<file path="src/rtl/stack_if.sv">
// Command/response channel between the control unit (master) and stack_ctrl (slave).
interface stack_if #(parameter int N = 8);
  logic         req_valid;
  logic         req_ready;
  logic [1:0]   req_op;
  logic [N-1:0] req_data;
  logic         rsp_valid;
  logic         rsp_err;
  logic [N-1:0] rsp_data;

  modport master (
    output req_valid, req_op, req_data,
    input  req_ready, rsp_valid, rsp_err, rsp_data
  );

  modport slave (
    input  req_valid, req_op, req_data,
    output req_ready, rsp_valid, rsp_err, rsp_data
  );
endinterface

</file>
<file path="src/rtl/stack_ctrl.sv">
// Push/pop/peek/clear sequencer driving the SP control code and a synchronous stack RAM.
// Optional STACK_WATERMARK_EN adds a registered max_depth high-water output.
module stack_ctrl #(
    parameter int N        = 8,
    parameter int SP_INIT  = 128,
    parameter int SP_LIMIT = 0
) (
    input  logic         clk,
    input  logic         rst_n,
    stack_if.slave       bus,
    output logic [1:0]   sp_ctrl,
    output logic [N-1:0] sp,
    output logic         full,
    output logic         empty,
    output logic [N-1:0] mem_addr,
    output logic         mem_we,
    output logic         mem_re,
    output logic [N-1:0] mem_wdata,
    input  logic [N-1:0] mem_rdata
`ifdef STACK_WATERMARK_EN
    ,
    output logic [N-1:0] max_depth
`endif
);

    localparam logic [N-1:0] INIT_V  = N'(SP_INIT);
    localparam logic [N-1:0] LIMIT_V = N'(SP_LIMIT);

    typedef enum logic [1:0] {
        OP_PEEK  = 2'b00,
        OP_PUSH  = 2'b01,
        OP_POP   = 2'b10,
        OP_CLEAR = 2'b11
    } op_t;

    typedef enum logic [1:0] {
        SPC_HOLD  = 2'b00,
        SPC_CLEAR = 2'b01,
        SPC_INC   = 2'b10,
        SPC_DEC   = 2'b11
    } spc_t;

    typedef enum logic [2:0] {
        S_IDLE,
        S_PUSH,
        S_READ,
        S_RESP,
        S_ERR,
        S_CLR
    } state_t;

    state_t       state;
    logic         is_pop;
    logic         rsp_valid_q;
    logic         rsp_err_q;
    logic [N-1:0] rsp_hold;

    assign full          = (sp == LIMIT_V);
    assign empty         = (sp == INIT_V);
    assign bus.req_ready = (state == S_IDLE);
    assign bus.rsp_valid = rsp_valid_q;
    assign bus.rsp_err   = rsp_err_q;
    // RAM data arrives in RESP; outside it the last popped/peeked value is held.
    assign bus.rsp_data  = (state == S_RESP) ? mem_rdata : rsp_hold;

    // NOTE: async reset clears every register so an in-flight push loses its write strobe at once.
    always_ff @(posedge clk or negedge rst_n) begin
        if (!rst_n) begin
            state       <= S_IDLE;
            sp          <= INIT_V;
            sp_ctrl     <= SPC_HOLD;
            mem_we      <= 1'b0;
            mem_re      <= 1'b0;
            mem_addr    <= '0;
            mem_wdata   <= '0;
            rsp_valid_q <= 1'b0;
            rsp_err_q   <= 1'b0;
            rsp_hold    <= '0;
            is_pop      <= 1'b0;
        end else begin
            // NOTE: non-blocking defaults here turn every strobe into a one-cycle pulse.
            sp_ctrl     <= SPC_HOLD;
            mem_we      <= 1'b0;
            mem_re      <= 1'b0;
            rsp_valid_q <= 1'b0;
            rsp_err_q   <= 1'b0;

            case (state)
                S_IDLE: begin
                    if (bus.req_valid) begin
                        case (op_t'(bus.req_op))
                            OP_PUSH: begin
                                if (full) begin
                                    state       <= S_ERR;
                                    rsp_valid_q <= 1'b1;
                                    rsp_err_q   <= 1'b1;
                                end else begin
                                    state       <= S_PUSH;
                                    mem_addr    <= sp - 1'b1;
                                    mem_wdata   <= bus.req_data;
                                    mem_we      <= 1'b1;
                                    sp_ctrl     <= SPC_DEC;
                                    rsp_valid_q <= 1'b1;
                                end
                            end
                            OP_POP, OP_PEEK: begin
                                if (empty) begin
                                    state       <= S_ERR;
                                    rsp_valid_q <= 1'b1;
                                    rsp_err_q   <= 1'b1;
                                end else begin
                                    state    <= S_READ;
                                    mem_addr <= sp;
                                    mem_re   <= 1'b1;
                                    is_pop   <= (bus.req_op == OP_POP);
                                    sp_ctrl  <= (bus.req_op == OP_POP) ? SPC_INC : SPC_HOLD;
                                end
                            end
                            OP_CLEAR: begin
                                state       <= S_CLR;
                                sp_ctrl     <= SPC_CLEAR;
                                rsp_valid_q <= 1'b1;
                            end
                            default: ;
                        endcase
                    end
                end
                S_PUSH: begin
                    sp    <= sp - 1'b1;
                    state <= S_IDLE;
                end
                S_READ: begin
                    if (is_pop) sp <= sp + 1'b1;
                    rsp_valid_q <= 1'b1;
                    state       <= S_RESP;
                end
                S_RESP: begin
                    rsp_hold <= mem_rdata;
                    state    <= S_IDLE;
                end
                S_ERR: state <= S_IDLE;
                S_CLR: begin
                    sp    <= INIT_V;
                    state <= S_IDLE;
                end
                default: state <= S_IDLE;
            endcase
        end
    end

`ifdef STACK_WATERMARK_EN
    // Depth after the push completes; clear leaves the high-water mark alone.
    logic [N-1:0] depth_next;
    assign depth_next = INIT_V - (sp - 1'b1);

    always_ff @(posedge clk or negedge rst_n) begin
        if (!rst_n) begin
            max_depth <= '0;
        end else if (state == S_PUSH && depth_next > max_depth) begin
            max_depth <= depth_next;
        end
    end
`endif

endmodule

</file>
<file path="src/flat_wrapper.sv">
// flat-port wrapper written by rule: the top's interface ports become plain ports
module stack_ctrl_flat 
#(
    parameter int N        = 8,
    parameter int SP_INIT  = 128,
    parameter int SP_LIMIT = 0
)
  (clk, rst_n, sp_ctrl, sp, full, empty, mem_addr, mem_we, mem_re, mem_wdata, mem_rdata, bus_req_valid, bus_req_op, bus_req_data, bus_req_ready, bus_rsp_valid, bus_rsp_err, bus_rsp_data);
  stack_if #(.N(N)) bus_i ();
  input  logic clk;
  input  logic rst_n;
  output logic [1:0] sp_ctrl;
  output logic [N-1:0] sp;
  output logic full;
  output logic empty;
  output logic [N-1:0] mem_addr;
  output logic mem_we;
  output logic mem_re;
  output logic [N-1:0] mem_wdata;
  input  logic [N-1:0] mem_rdata;
  input wire logic [$bits(bus_i.req_valid)-1:0] bus_req_valid;
  input wire logic [$bits(bus_i.req_op)-1:0] bus_req_op;
  input wire logic [$bits(bus_i.req_data)-1:0] bus_req_data;
  output wire logic [$bits(bus_i.req_ready)-1:0] bus_req_ready;
  output wire logic [$bits(bus_i.rsp_valid)-1:0] bus_rsp_valid;
  output wire logic [$bits(bus_i.rsp_err)-1:0] bus_rsp_err;
  output wire logic [$bits(bus_i.rsp_data)-1:0] bus_rsp_data;
  assign bus_i.req_valid = bus_req_valid;
  assign bus_i.req_op = bus_req_op;
  assign bus_i.req_data = bus_req_data;
  assign bus_req_ready = bus_i.req_ready;
  assign bus_rsp_valid = bus_i.rsp_valid;
  assign bus_rsp_err = bus_i.rsp_err;
  assign bus_rsp_data = bus_i.rsp_data;
  stack_ctrl #(.N(N), .SP_INIT(SP_INIT), .SP_LIMIT(SP_LIMIT)) u_core (.clk(clk), .rst_n(rst_n), .bus(bus_i), .sp_ctrl(sp_ctrl), .sp(sp), .full(full), .empty(empty), .mem_addr(mem_addr), .mem_we(mem_we), .mem_re(mem_re), .mem_wdata(mem_wdata), .mem_rdata(mem_rdata));
endmodule
</file>
<file path="config.mk">
export PLATFORM = ihp-sg13g2
export DESIGN_NAME = stack_ctrl_flat
export DESIGN_NICKNAME = d
export VERILOG_FILES = /design/src/rtl/stack_if.sv /design/src/rtl/stack_ctrl.sv /design/src/flat_wrapper.sv
export SDC_FILE = /design/constraint.sdc
export NUM_CORES = 1
export LEC_CHECK = 0
export ABC_CLOCK_PERIOD_IN_PS = 3900
export BUFFER_PORTS_ARGS = -buffer_cell sg13g2_buf_2
export CAP_MARGIN = 20
export CORE_MARGIN = 22
export CORE_UTILIZATION = 45
export DETAILED_ROUTE_END_ITERATION = 7
export PLACE_DENSITY_LB_ADDON = 0.08
export SLEW_MARGIN = 5
export SYNTH_ARGS = -nofsm -noshare
export SYNTH_HDL_FRONTEND = slang
export SYNTH_SLANG_ARGS = --single-unit
</file>
<file path="constraint.sdc">
create_clock -name clk -period 3.9 [get_ports clk]
set_clock_uncertainty 0.2 [all_clocks]
set_input_delay 0.195 -clock clk [delete_from_list [all_inputs] [get_ports clk]]
set_output_delay 0.195 -clock clk [all_outputs]
set_load 0.03 [all_outputs]
</file>
* Word level (Yosys, flattened, before mapping) *
Index checks and enable logic that the tools add are counted.

storage, ports and cells
  bits of input ports = 21
  word-level logic and storage cells = 71
  output and inout port bits = 41
  register bits = 42

operators by class
  equal/unequal tests = 12
  $add $sub $neg = 2
  multiplexer cells = 33
  reduce and logical (&&, ||, !) cells = 11
  bitwise operators = 2

operator list
  operator                                          number
  2-to-1 mux 8 bit                                  4
  one-hot mux 8 bit (3 select lines)                1
  one-hot mux 8 bit (2 select lines)                1
  2-to-1 mux 1 bit                                  13
  2-to-1 mux 2 bit                                  5
  2-to-1 mux 3 bit                                  3
  one-hot mux 3 bit (3 select lines)                1
  adder 8 x 1 -> 8 bit, second input constant       1
  == test 8 bit, second input constant              1
  zero test 8 bit                                   1
  AND reduction 4 bit                               2
  subtractor 8 x 1 -> 8 bit, second input constant  1
  == test 3 x 2 -> 1 bit, second input constant     2
  inequality test 2 bit, second input constant      3
  one-hot mux 1 bit (2 select lines)                3
  one-hot mux 2 bit (3 select lines)                1
  one-hot mux 3 bit (2 select lines)                1
  AND reduction 5 bit                               1
  == test 2 bit, second input constant              2
  OR reduction 2 bit                                2
  == test 3 x 1 -> 1 bit, second input constant     1
  == test 3 bit, second input constant              1
  zero test 3 bit                                   1
  nonzero test 3 bit                                1
  other kinds (6)                                   7

* Logic depth before layout (Yosys ltp) *
Gate-level depths: netlist (run 1).

  depth after elaboration = 6
  depth in mapped cells = 7

* Least setup slack after synthesis (run 1) *
OpenSTA, ideal clock, no wires.

  kind = reg-to-reg
  start point = register u_core.sp[2]
  end point = register u_core.mem_addr[4]
  buffers on the path = 2
  cell stages (with the launch flop) = 8
  arrival time = 1.213 ns
  slack = 2.368 ns
  clock period less this slack = 1.532 ns
  cells stage by stage = dfrbpq_1 > buf_16 > nor4_2 > nand4_1 > nand3_1 > buf_8 > nand2_2 > mux2_1

on the way
  word-level cells in the longest chain between the ends = 3

ends and longest elaborated chain
  element                                                                    RTL line           text
  from (decl)                                                                stack_ctrl.sv:12   output logic [N-1:0] sp,
  from (signal assigned)                                                     stack_ctrl.sv:129  sp <= sp - 1'b1;
  from (signal assigned)                                                     stack_ctrl.sv:133  if (is_pop) sp <= sp + 1'b1;
  subtractor 8 x 1 -> 8 bit (tied with other cells)                          stack_ctrl.sv:99   mem_addr <= sp - 1'b1;
  2-to-1 mux 8 bit or inequality test 2 bit (tied branches)                  --
  one-hot mux 8 bit (2 select lines) or AND reduction 5 bit (tied branches)  --
  to (signal assigned)                                                       stack_ctrl.sv:99
  to (signal assigned)                                                       stack_ctrl.sv:113  mem_addr <= sp;
  to (decl)                                                                  stack_ctrl.sv:15   output logic [N-1:0] mem_addr,

Several ways; a longest one is shown, not always the timed one. The select of a mux whose other input is x is not followed.
A chain may end at the register's enable or synchronous reset.

* Worst setup path in the final report (run 1) *
  start point = register u_core.sp[1]
  end point = register u_core.mem_addr[2]

The elaborated chain is that of the path after synthesis.

==> results of run 1 <==
tightest hold or removal path, cell delays in order:
cell,delay [ns]
buf_2,0.10
xor2_1,0.09
mux2_1,0.11
layer usage:
layer   vias to the layer above  share of wire  track usage
Metal5                        -              0            0
Metal4                        0          0.023            0
Metal3                       35           0.45        0.104
Metal2                      859           0.53        0.162
Metal1                      991              -            -
worst max-delay path by stage:
stage               depth (start not counted)  slack, ns                              to                         from
finish                                      5       2.24  u_core.mem_addr[2]$_DFFE_PN0P_     u_core.sp[1]$_DFFE_PN0P_
global route                                4       2.13                 bus_rsp_data[7]  u_core.state[2]$_DFFE_PN0P_
CTS                                         5       2.21  u_core.mem_addr[3]$_DFFE_PN0P_     u_core.sp[1]$_DFFE_PN0P_
detailed placement                          5       2.25  u_core.mem_addr[2]$_DFFE_PN0P_     u_core.sp[1]$_DFFE_PN0P_
global placement                            5       2.26  u_core.mem_addr[3]$_DFFE_PN0P_     u_core.sp[1]$_DFFE_PN0P_
floorplan                                   7       2.37  u_core.mem_addr[4]$_DFFE_PN0P_     u_core.sp[2]$_DFFE_PN0P_
state kept, by name, summed over array words and instances, names as in the netlist:
register,count
u_core.sp_ctrl,2
u_core.bus.rsp_valid,1
u_core.is_pop,1
u_core.mem_re,1
u_core.mem_wdata,8
u_core.mem_we,1
u_core.rsp_hold,8
u_core.sp,8
u_core.state,3
u_core.bus.rsp_err,1
u_core.mem_addr,8
power breakdown:
part           internal, mW  switching (mW)  total [mW]
clock                0.0894           0.100       0.190
combinational         0.284           0.428       0.712
sequential            0.826          0.0774       0.903
cell usage after synthesis, drive strengths merged:
cell     n
a21oi   14
nand2b   5
a221oi   3
nor2b    4
xor2     2
and3     2
a21o     4
nor3     6
nand3   11
nand4    4
nor2    16
o21ai   16
nand2   17
and2     6
dfrbpq  42
mux2    24
nor4     4
a22oi    6
buf     11
xnor2    3
or2      3
inv     11
metrics by stage:
step	power, mW	setup WS, ns	cell area (um^2)
after detailed placement	1.62	2.25	4450
after CTS	1.82	2.21	4930
after global placement	1.61	2.26	4450
after floorplan	1.41	2.37	3950
final	1.81	2.24	4930
after global routing	1.91	2.13	4930
cell type report:
cell class                      count  area [um^2]  share of cell area
Sequential cell                    42         2060               0.418
Clock inverter                      6         32.7             0.00663
Clock buffer                        9          131              0.0265
Multi-Input combinational cell    150         1640               0.334
Inverter                           11         61.7              0.0125
Timing Repair Buffer               99         1000               0.203
timing repair:
item,in CTS,in global routing
setup buffers,0,0
endpoints found under the hold margin,21,0
hold buffers,19,0
cells by family after synthesis:
family,count (synthesis),synth area share
flops,42,0.521
mux,24,0.112
xor+xnor,5,0.0184
buf+inv,22,0.0634
compound gates,43,0.109
simple gates,78,0.177
==> impl_metrics.json, run 1 <==
{
  "worstPathCellList": "nor4_2 -> a21oi_1 -> nand2_2 -> nand2_2 -> mux2_1",
  "grt_pass1_vias": 2016,
  "hp-start": "bus_req_op[0]",
  "synth_cell_types": 29,
  "viasPerCell": 5.95,
  "p_leak_nw": 251,
  "maxCapViolCount": 0,
  "ys_seq_area_frac": 0.521,
  "cts-buffers-inserted": 9,
  "fillers": 477,
  "report.final.setup_viol": 0,
  "synth.area.top_cells": "dfrbpq_1 (52%), mux2_1 (9.6%), o21ai_1 (3.7%), a21oi_1 (3.2%), nor2_1 (2.9%)",
  "endpoint_kind": "flop",
  "grt_max_degree": 9,
  "die_w_um": 138,
  "startpoint_type": "flop",
  "cpMostUsedCell": "nand2_2",
  "io_buffers": 61,
  "cp_slowest_cell": "nor4_2",
  "synth_largest_area_cell": "dfrbpq_1",
  "dr_wl_metal4_um": 196,
  "cts_resized": 0,
  "min_path_cells": 3,
  "dieArea_um2": 19000,
  "synth_nets": 235,
  "syn_inst": 214,
  "hpwl_mm": 6.55,
  "wl_metal2_mm": 4.58,
  "grt_pass1_wl_mm": 13.5,
  "grt_use_total": 0.0646,
  "wl_per_cell_um": 27.1,
  "syn_to_final_growth_pct": 24.7,
  "yosys_warnings": 1,
  "cts.sinks": 42,
  "first_pass_iters": 4,
  "ant_nets": 0,
  "num-nets-final": 334,
  "clk_pin_slew_worst_paths_ns": 0.05,
  "core_area_um2": 8490,
  "final_common_cell": "buf_2",
  "dp.cells": 283,
  "final_cell_mix": "buf_2 (61), dfrbpq_1 (42), mux2_1 (21)",
  "dr_wl_metal3_mm": 3.83,
  "finalHoldViolations": 0,
  "arrival_ns": 1.57,
  "std_cell_rows": 24,
  "worstPathMaxFanout": 8,
  "slew_headroom": 0.826,
  "insertion_delay_ns": 0.23,
  "fin_cells": 317,
  "wirelength_mm": 8.60,
  "fin_hold_ws_ns": 0.0891,
  "ioPinCount": 62,
  "r2r-end": "u_core.mem_addr[2]$_DFFE_PN0P_",
  "grt_setup_unrepaired": "no",
  "cts_tree": "done",
  "drc": 0,
  "power_density_nw_per_um2": 366,
  "gp_congestion": 0.541,
  "status": "completed",
  "crit_type": "flop to flop",
  "fin_util": 0.580,
  "taps": 0,
  "cp_top_family": "simple AND/OR/NAND/NOR gates",
  "path_buf_inv": 0,
  "timing.final.max_slew_violations": 0,
  "avgSynthCellArea_um2": 18.5,
  "r2r_start": "u_core.sp[1]$_DFFE_PN0P_",
  "finalCritPeriodShare": 0.425,
  "max-vdd-ir-drop_mv": 2.16,
  "synth_area_um2": 3950,
  "totalNegativeSetupSlack_ns": 0,
  "hp-class": "input port to flop",
  "drv_fanout": 0,
  "required_ns": 3.81,
  "cts_buffer_depth": 2,
  "synth_seq_cells": 42,
  "max_stage_delay_ns": 0.36,
  "dieHeight_um": 138,
  "cts_root_buf": "buf_4",
  "vias": 1885,
  "drtIter0Drc": 126,
  "worstRegToRegCells": 5,
  "period_needed_ns": 1.66,
  "antenna_found_initial": 0,
  "worstMarginPinSlew_ns": 0.436,
  "start_util": 0.465,
  "reg2reg_slack_ns": 2.24,
  "htree_levels": 3,
  "layout-drive-gt1-share": 0.246,
  "grt.overflow.total": 0,
  "insertedDiodeCount": 0,
  "max_freq_mhz": 603,
  "synth.top_cell.area_share": 0.521,
  "worstHoldEndpoint": "u_core.mem_addr[0]$_DFFE_PN0P_"
}
(Power assumes the default switching activity.)
==> run 2, diff against run 1 <==
Settings changed: ABC_CLOCK_PERIOD_IN_PS 3900 to 1600.
Clock period 3.9 ns to 1.6 ns, I/O delays scaled along.
==> run 2 against run 1 <==
- core utilization is 1.8 points higher
- global-route usage down 0.079 points
- critical path type unchanged
- sequential power grew 140%
- sequential cell count unchanged
==> impl_metrics.json, run 2 (same netlist as run 1, synthesis figures left out) <==
{
  "cts_buffer_depth": 2,
  "endpoint_kind": "flop",
  "cts.sinks": 42,
  "worstPathMaxFanout": 7,
  "final_common_cell": "buf_2",
  "timing.final.max_slew_violations": 0,
  "hpwl_mm": 6.62,
  "taps": 0,
  "fin_cells": 334,
  "r2r-end": "u_core.state[0]$_DFFE_PN0P_",
  "grt_max_degree": 9,
  "io_buffers": 61,
  "htree_levels": 3,
  "grt_pass1_wl_mm": 13.4,
  "required_ns": 1.51,
  "totalNegativeSetupSlack_ns": 0,
  "num-nets-final": 351,
  "grt.overflow.total": 0,
  "core_area_um2": 8490,
  "worstPathCellList": "inv_2 -> nand4_1 -> o21ai_1 -> o21ai_1 -> dlygate4sd3_1",
  "gp_congestion": 0.547,
  "insertion_delay_ns": 0.23,
  "grt_use_total": 0.0638,
  "insertedDiodeCount": 0,
  "wirelength_mm": 8.65,
  "p_leak_nw": 245,
  "arrival_ns": 1.43,
  "worstMarginPinSlew_ns": 0.250,
  "drv_fanout": 0,
  "clk_pin_slew_worst_paths_ns": 0.04,
  "power_density_nw_per_um2": 881,
  "min_path_cells": 2,
  "cp_top_family": "buffers and inverters",
  "std_cell_rows": 24,
  "drtIter0Drc": 77,
  "cts_root_buf": "buf_4",
  "grt_pass1_vias": 2062,
  "first_pass_iters": 4,
  "slew_headroom": 0.900,
  "worstRegToRegCells": 5,
  "drc": 0,
  "hp-class": "flop to flop",
  "dp.cells": 296,
  "setup.worst_path.start": "u_core.sp[1]$_DFFE_PN0P_",
  "grt_setup_unrepaired": "no",
  "multi_input_area_um2": 1650,
  "cpMostUsedCell": "o21ai_1",
  "layout-drive-gt1-share": 0.246,
  "cts-buffers-inserted": 9,
  "status": "completed",
  "dieArea_um2": 19000,
  "ioPinCount": 62,
  "viasPerCell": 5.80,
  "reg2reg_slack_ns": 0.08,
  "final_cell_mix": "buf_2 (63), dfrbpq_1 (41), buf_1 (32)",
  "cp_slowest_cell": "dlygate4sd3_1",
  "max_freq_mhz": 656,
  "path_buf_inv": 2,
  "die_w_um": 138,
  "cp.depth": 5,
  "max_stage_delay_ns": 0.38,
  "maxCapViolCount": 0,
  "cts_tree": "done",
  "dieHeight_um": 138,
  "period_needed_ns": 1.52,
  "critical_path.endpoint": "u_core.state[0]$_DFFE_PN0P_",
  "fillers": 452,
  "regArea_um2": 2060,
  "antenna_found_initial": 0,
  "start_util": 0.465,
  "report.final.setup_viol": 0,
  "ant_nets": 0,
  "max-vdd-ir-drop_mv": 5.45,
  "syn_to_final_growth_pct": 28.5,
  "r2r_start": "u_core.sp[1]$_DFFE_PN0P_",
  "total_power_mw": 4.47,
  "finalHoldViolations": 0,
  "finalCritPeriodShare": 0.953,
  "startpoint_type": "flop",
  "wl_per_cell_um": 25.9,
  "crit_type": "flop to flop",
  "vias": 1938
}
run 2: metrics by stage:
step	util	hold WS (ns)	worst slack, ns	cell area [um^2]
after floorplan	-	-0.0230	0.0683	3950
after global placement	0.536	0.0732	0.132	4550
after detailed placement	0.536	0.0753	0.129	4550
after CTS	0.597	0.104	0.00816	5070
after global routing	0.598	0.118	0.00599	5080
final	0.598	0.102	0.0759	5080
run 2: how the worst min path moves through the flow:
stage | end | slack, ns | start
after global routing | u_core.mem_addr[7]$_DFFE_PN0P_ | 0.12 | u_core.mem_addr[7]$_DFFE_PN0P_
after detailed placement | u_core.mem_wdata[4]$_DFFE_PN0P_ | 0.08 | bus_req_data[4]
after CTS | u_core.mem_addr[7]$_DFFE_PN0P_ | 0.10 | u_core.mem_addr[7]$_DFFE_PN0P_
after floorplan | u_core.bus.rsp_err$_DFF_PN0_ | -0.02 | rst_n
final | u_core.mem_addr[7]$_DFFE_PN0P_ | 0.10 | u_core.mem_addr[7]$_DFFE_PN0P_
after global placement | u_core.mem_wdata[3]$_DFFE_PN0P_ | 0.07 | bus_req_data[3]
run 2: cell type report:
cell class	instances	share of cell area
inverter	11	0.0122
clock buffer	9	0.0257
multi-input combinational	150	0.324
timing repair buffer	116	0.226
sequential	42	0.406
clock inverter	6	0.00643
run 2: per-layer routing:
layer	share of wire	track usage	up-vias	routed length (um)
Metal1	-	-	1018	-
Metal2	0.54	0.160	908	4700
Metal3	0.45	0.102	12	3880
Metal4	0.0072	0	0	62
Metal5	0	0	-	0
run 2: where the power goes:
| part | switching [mW] | total, mW | internal (mW) |
|---|---|---|---|
| clock | 0.247 | 0.465 | 0.218 |
| combinational | 1.06 | 1.79 | 0.732 |
| sequential | 0.199 | 2.21 | 2.01 |
run 2: what timing repair did:
item	CTS	global route
gates cloned	0	0
hold buffers	21	0
pin swaps	1	2
resized for setup	1	2
setup buffers	1	1
setup endpoints to repair	8	9
endpoints found under the hold margin	27	0
run 2: worst min-delay path: stages, from the launching register on:
cell	delay, ns
dfrbpq_1	0.19
a21oi_1	0.05
a21oi_1	0.03
==> run 3, diff against run 2 <==
Settings changed: MAX_ROUTING_LAYER from default to Metal4.
==> run 3 against run 2 <==
- sequential share of layout area stayed put
- setup slack improved by 0.013 ns
- register-to-register slack about the same
- maximum frequency up 0.88%
- critical path depth stayed put
- routed wire length shrank 0.61%
- global-route usage up 2.5 points
==> impl_metrics.json, run 3 (same netlist as run 1, synthesis figures left out) <==
{
  "status": "completed",
  "max_freq_mhz": 662,
  "finalHoldViolations": 0,
  "num-nets-final": 351,
  "required_ns": 1.51,
  "period_needed_ns": 1.51,
  "gp_congestion": 0.683,
  "power_density_nw_per_um2": 880,
  "r2r-end": "u_core.state[0]$_DFFE_PN0P_",
  "drv_fanout": 0,
  "timing.final.max_slew_violations": 0,
  "total_power_mw": 4.47,
  "clk_pin_slew_worst_paths_ns": 0.05,
  "path_buf_inv": 1,
  "reg2reg_slack_ns": 0.09,
  "cts-buffers-inserted": 9,
  "taps": 0,
  "cp_top_family": "buffers and inverters",
  "hp-start": "u_core.mem_addr[7]$_DFFE_PN0P_",
  "insertedDiodeCount": 0,
  "post-route-cell-area_um2": 5080,
  "cpMostUsedCell": "o21ai_1",
  "antenna_found_initial": 0,
  "max-vdd-ir-drop_mv": 5.42,
  "start_util": 0.465,
  "viasPerCell": 5.87,
  "finalCritPeriodShare": 0.944,
  "ioPinCount": 62,
  "dieArea_um2": 19000,
  "endpoint_kind": "flop",
  "cts_buffer_depth": 2,
  "layout-drive-gt1-share": 0.246,
  "dieHeight_um": 138,
  "ant_nets": 0,
  "place_area_um2": 4550,
  "p_leak_nw": 245,
  "grt_max_degree": 9,
  "grt_pass1_wl_mm": 13.4,
  "core_area_um2": 8490,
  "worstPathMaxFanout": 6,
  "insertion_delay_ns": 0.23,
  "maxCapViolCount": 0,
  "wirelength_mm": 8.59,
  "hp-class": "flop to flop",
  "grt_use_total": 0.0886,
  "cts_root_buf": "buf_4",
  "vias": 1961,
  "grt.overflow.total": 0,
  "crit_type": "flop to flop",
  "totalNegativeSetupSlack_ns": 0,
  "highest_layer": "Metal4",
  "grt_pass1_vias": 2073,
  "cp_slowest_cell": "dlygate4sd3_1",
  "worstRegToRegCells": 5,
  "worstMarginPinSlew_ns": 0.252,
  "r2r_start": "u_core.sp[6]$_DFFE_PN0P_",
  "drc": 0,
  "dr_wl_metal4_um": 102,
  "report.final.setup_viol": 0,
  "cts.sinks": 42,
  "syn_to_final_growth_pct": 28.5,
  "slew_headroom": 0.900,
  "htree_levels": 3,
  "hpwl_mm": 6.62,
  "io_buffers": 61,
  "worstPathCellList": "nor2_1 -> nand4_1 -> o21ai_1 -> o21ai_1 -> dlygate4sd3_1",
  "critical_path.endpoint": "u_core.state[0]$_DFFE_PN0P_",
  "drtIter0Drc": 67,
  "cp.depth": 5,
  "startpoint_type": "flop",
  "std_cell_rows": 24,
  "final_common_cell": "buf_2",
  "fillers": 452,
  "grt_setup_unrepaired": "no",
  "wl_metal2_mm": 4.61,
  "first_pass_iters": 4,
  "setup.worst_path.start": "u_core.sp[6]$_DFFE_PN0P_",
  "max_stage_delay_ns": 0.38,
  "die_w_um": 138,
  "wl_per_cell_um": 25.7,
  "cts_tree": "done",
  "fin_hold_ws_ns": 0.101,
  "arrival_ns": 1.42,
  "dr_wl_metal3_mm": 3.88,
  "final_cell_mix": "buf_2 (63), dfrbpq_1 (41), buf_1 (32)"
}
[run 3: cell type report]
class                   count  area [um^2]  area share
flip-flops and latches     42         2060       0.406
repair buffers            116         1150       0.226
clock buffers               9          131      0.0257
multi-input cells         150         1650       0.324
inverters                  11         61.7      0.0122
clock inverters             6         32.7     0.00643
[run 3: power breakdown]
group          switching, mW  internal (mW)
registers              0.197           2.01
logic                   1.06          0.732
clock network          0.243          0.218
[run 3: timing repair]
item                       4_1_cts  5_1_grt
setup endpoints to repair        8        9
gates resized for setup          1        2
hold endpoints to repair        27        0
hold buffers                    21        0
setup buffers                    1        1
pin swaps                        1        2
[run 3: stage by stage]
step	util	std cells	worst slack, ns
floorplan	-	214	0.0683
detailed placement	0.536	296	0.129
global placement	0.536	296	0.132
CTS	0.597	333	0.00816
global route	0.598	334	0.00587
finish	0.598	334	0.0892
[run 3: worst min-delay path by stage]
stage,endpoint,slack [ns],cells past startpoint
final,u_core.mem_addr[7]$_DFFE_PN0P_,0.10,2
after global routing,u_core.mem_addr[7]$_DFFE_PN0P_,0.12,2
after CTS,u_core.mem_addr[7]$_DFFE_PN0P_,0.10,2
after detailed placement,u_core.mem_wdata[4]$_DFFE_PN0P_,0.08,2
after global placement,u_core.mem_wdata[3]$_DFFE_PN0P_,0.07,2
after floorplan,u_core.bus.rsp_err$_DFF_PN0_,-0.02,0
[run 3: layer usage]
layer   track usage  vias to the layer above
Metal1            -                     1019
Metal2        0.158                      923
Metal3        0.103                       19
Metal4            0                        0
Metal5            -                        -
[run 3: tightest hold or removal path, delay by kind of cell (launching register included)]
family	cells	cell delay, ns
DFF	1	0.19
AOI/OAI and AO/OA	2	0.08
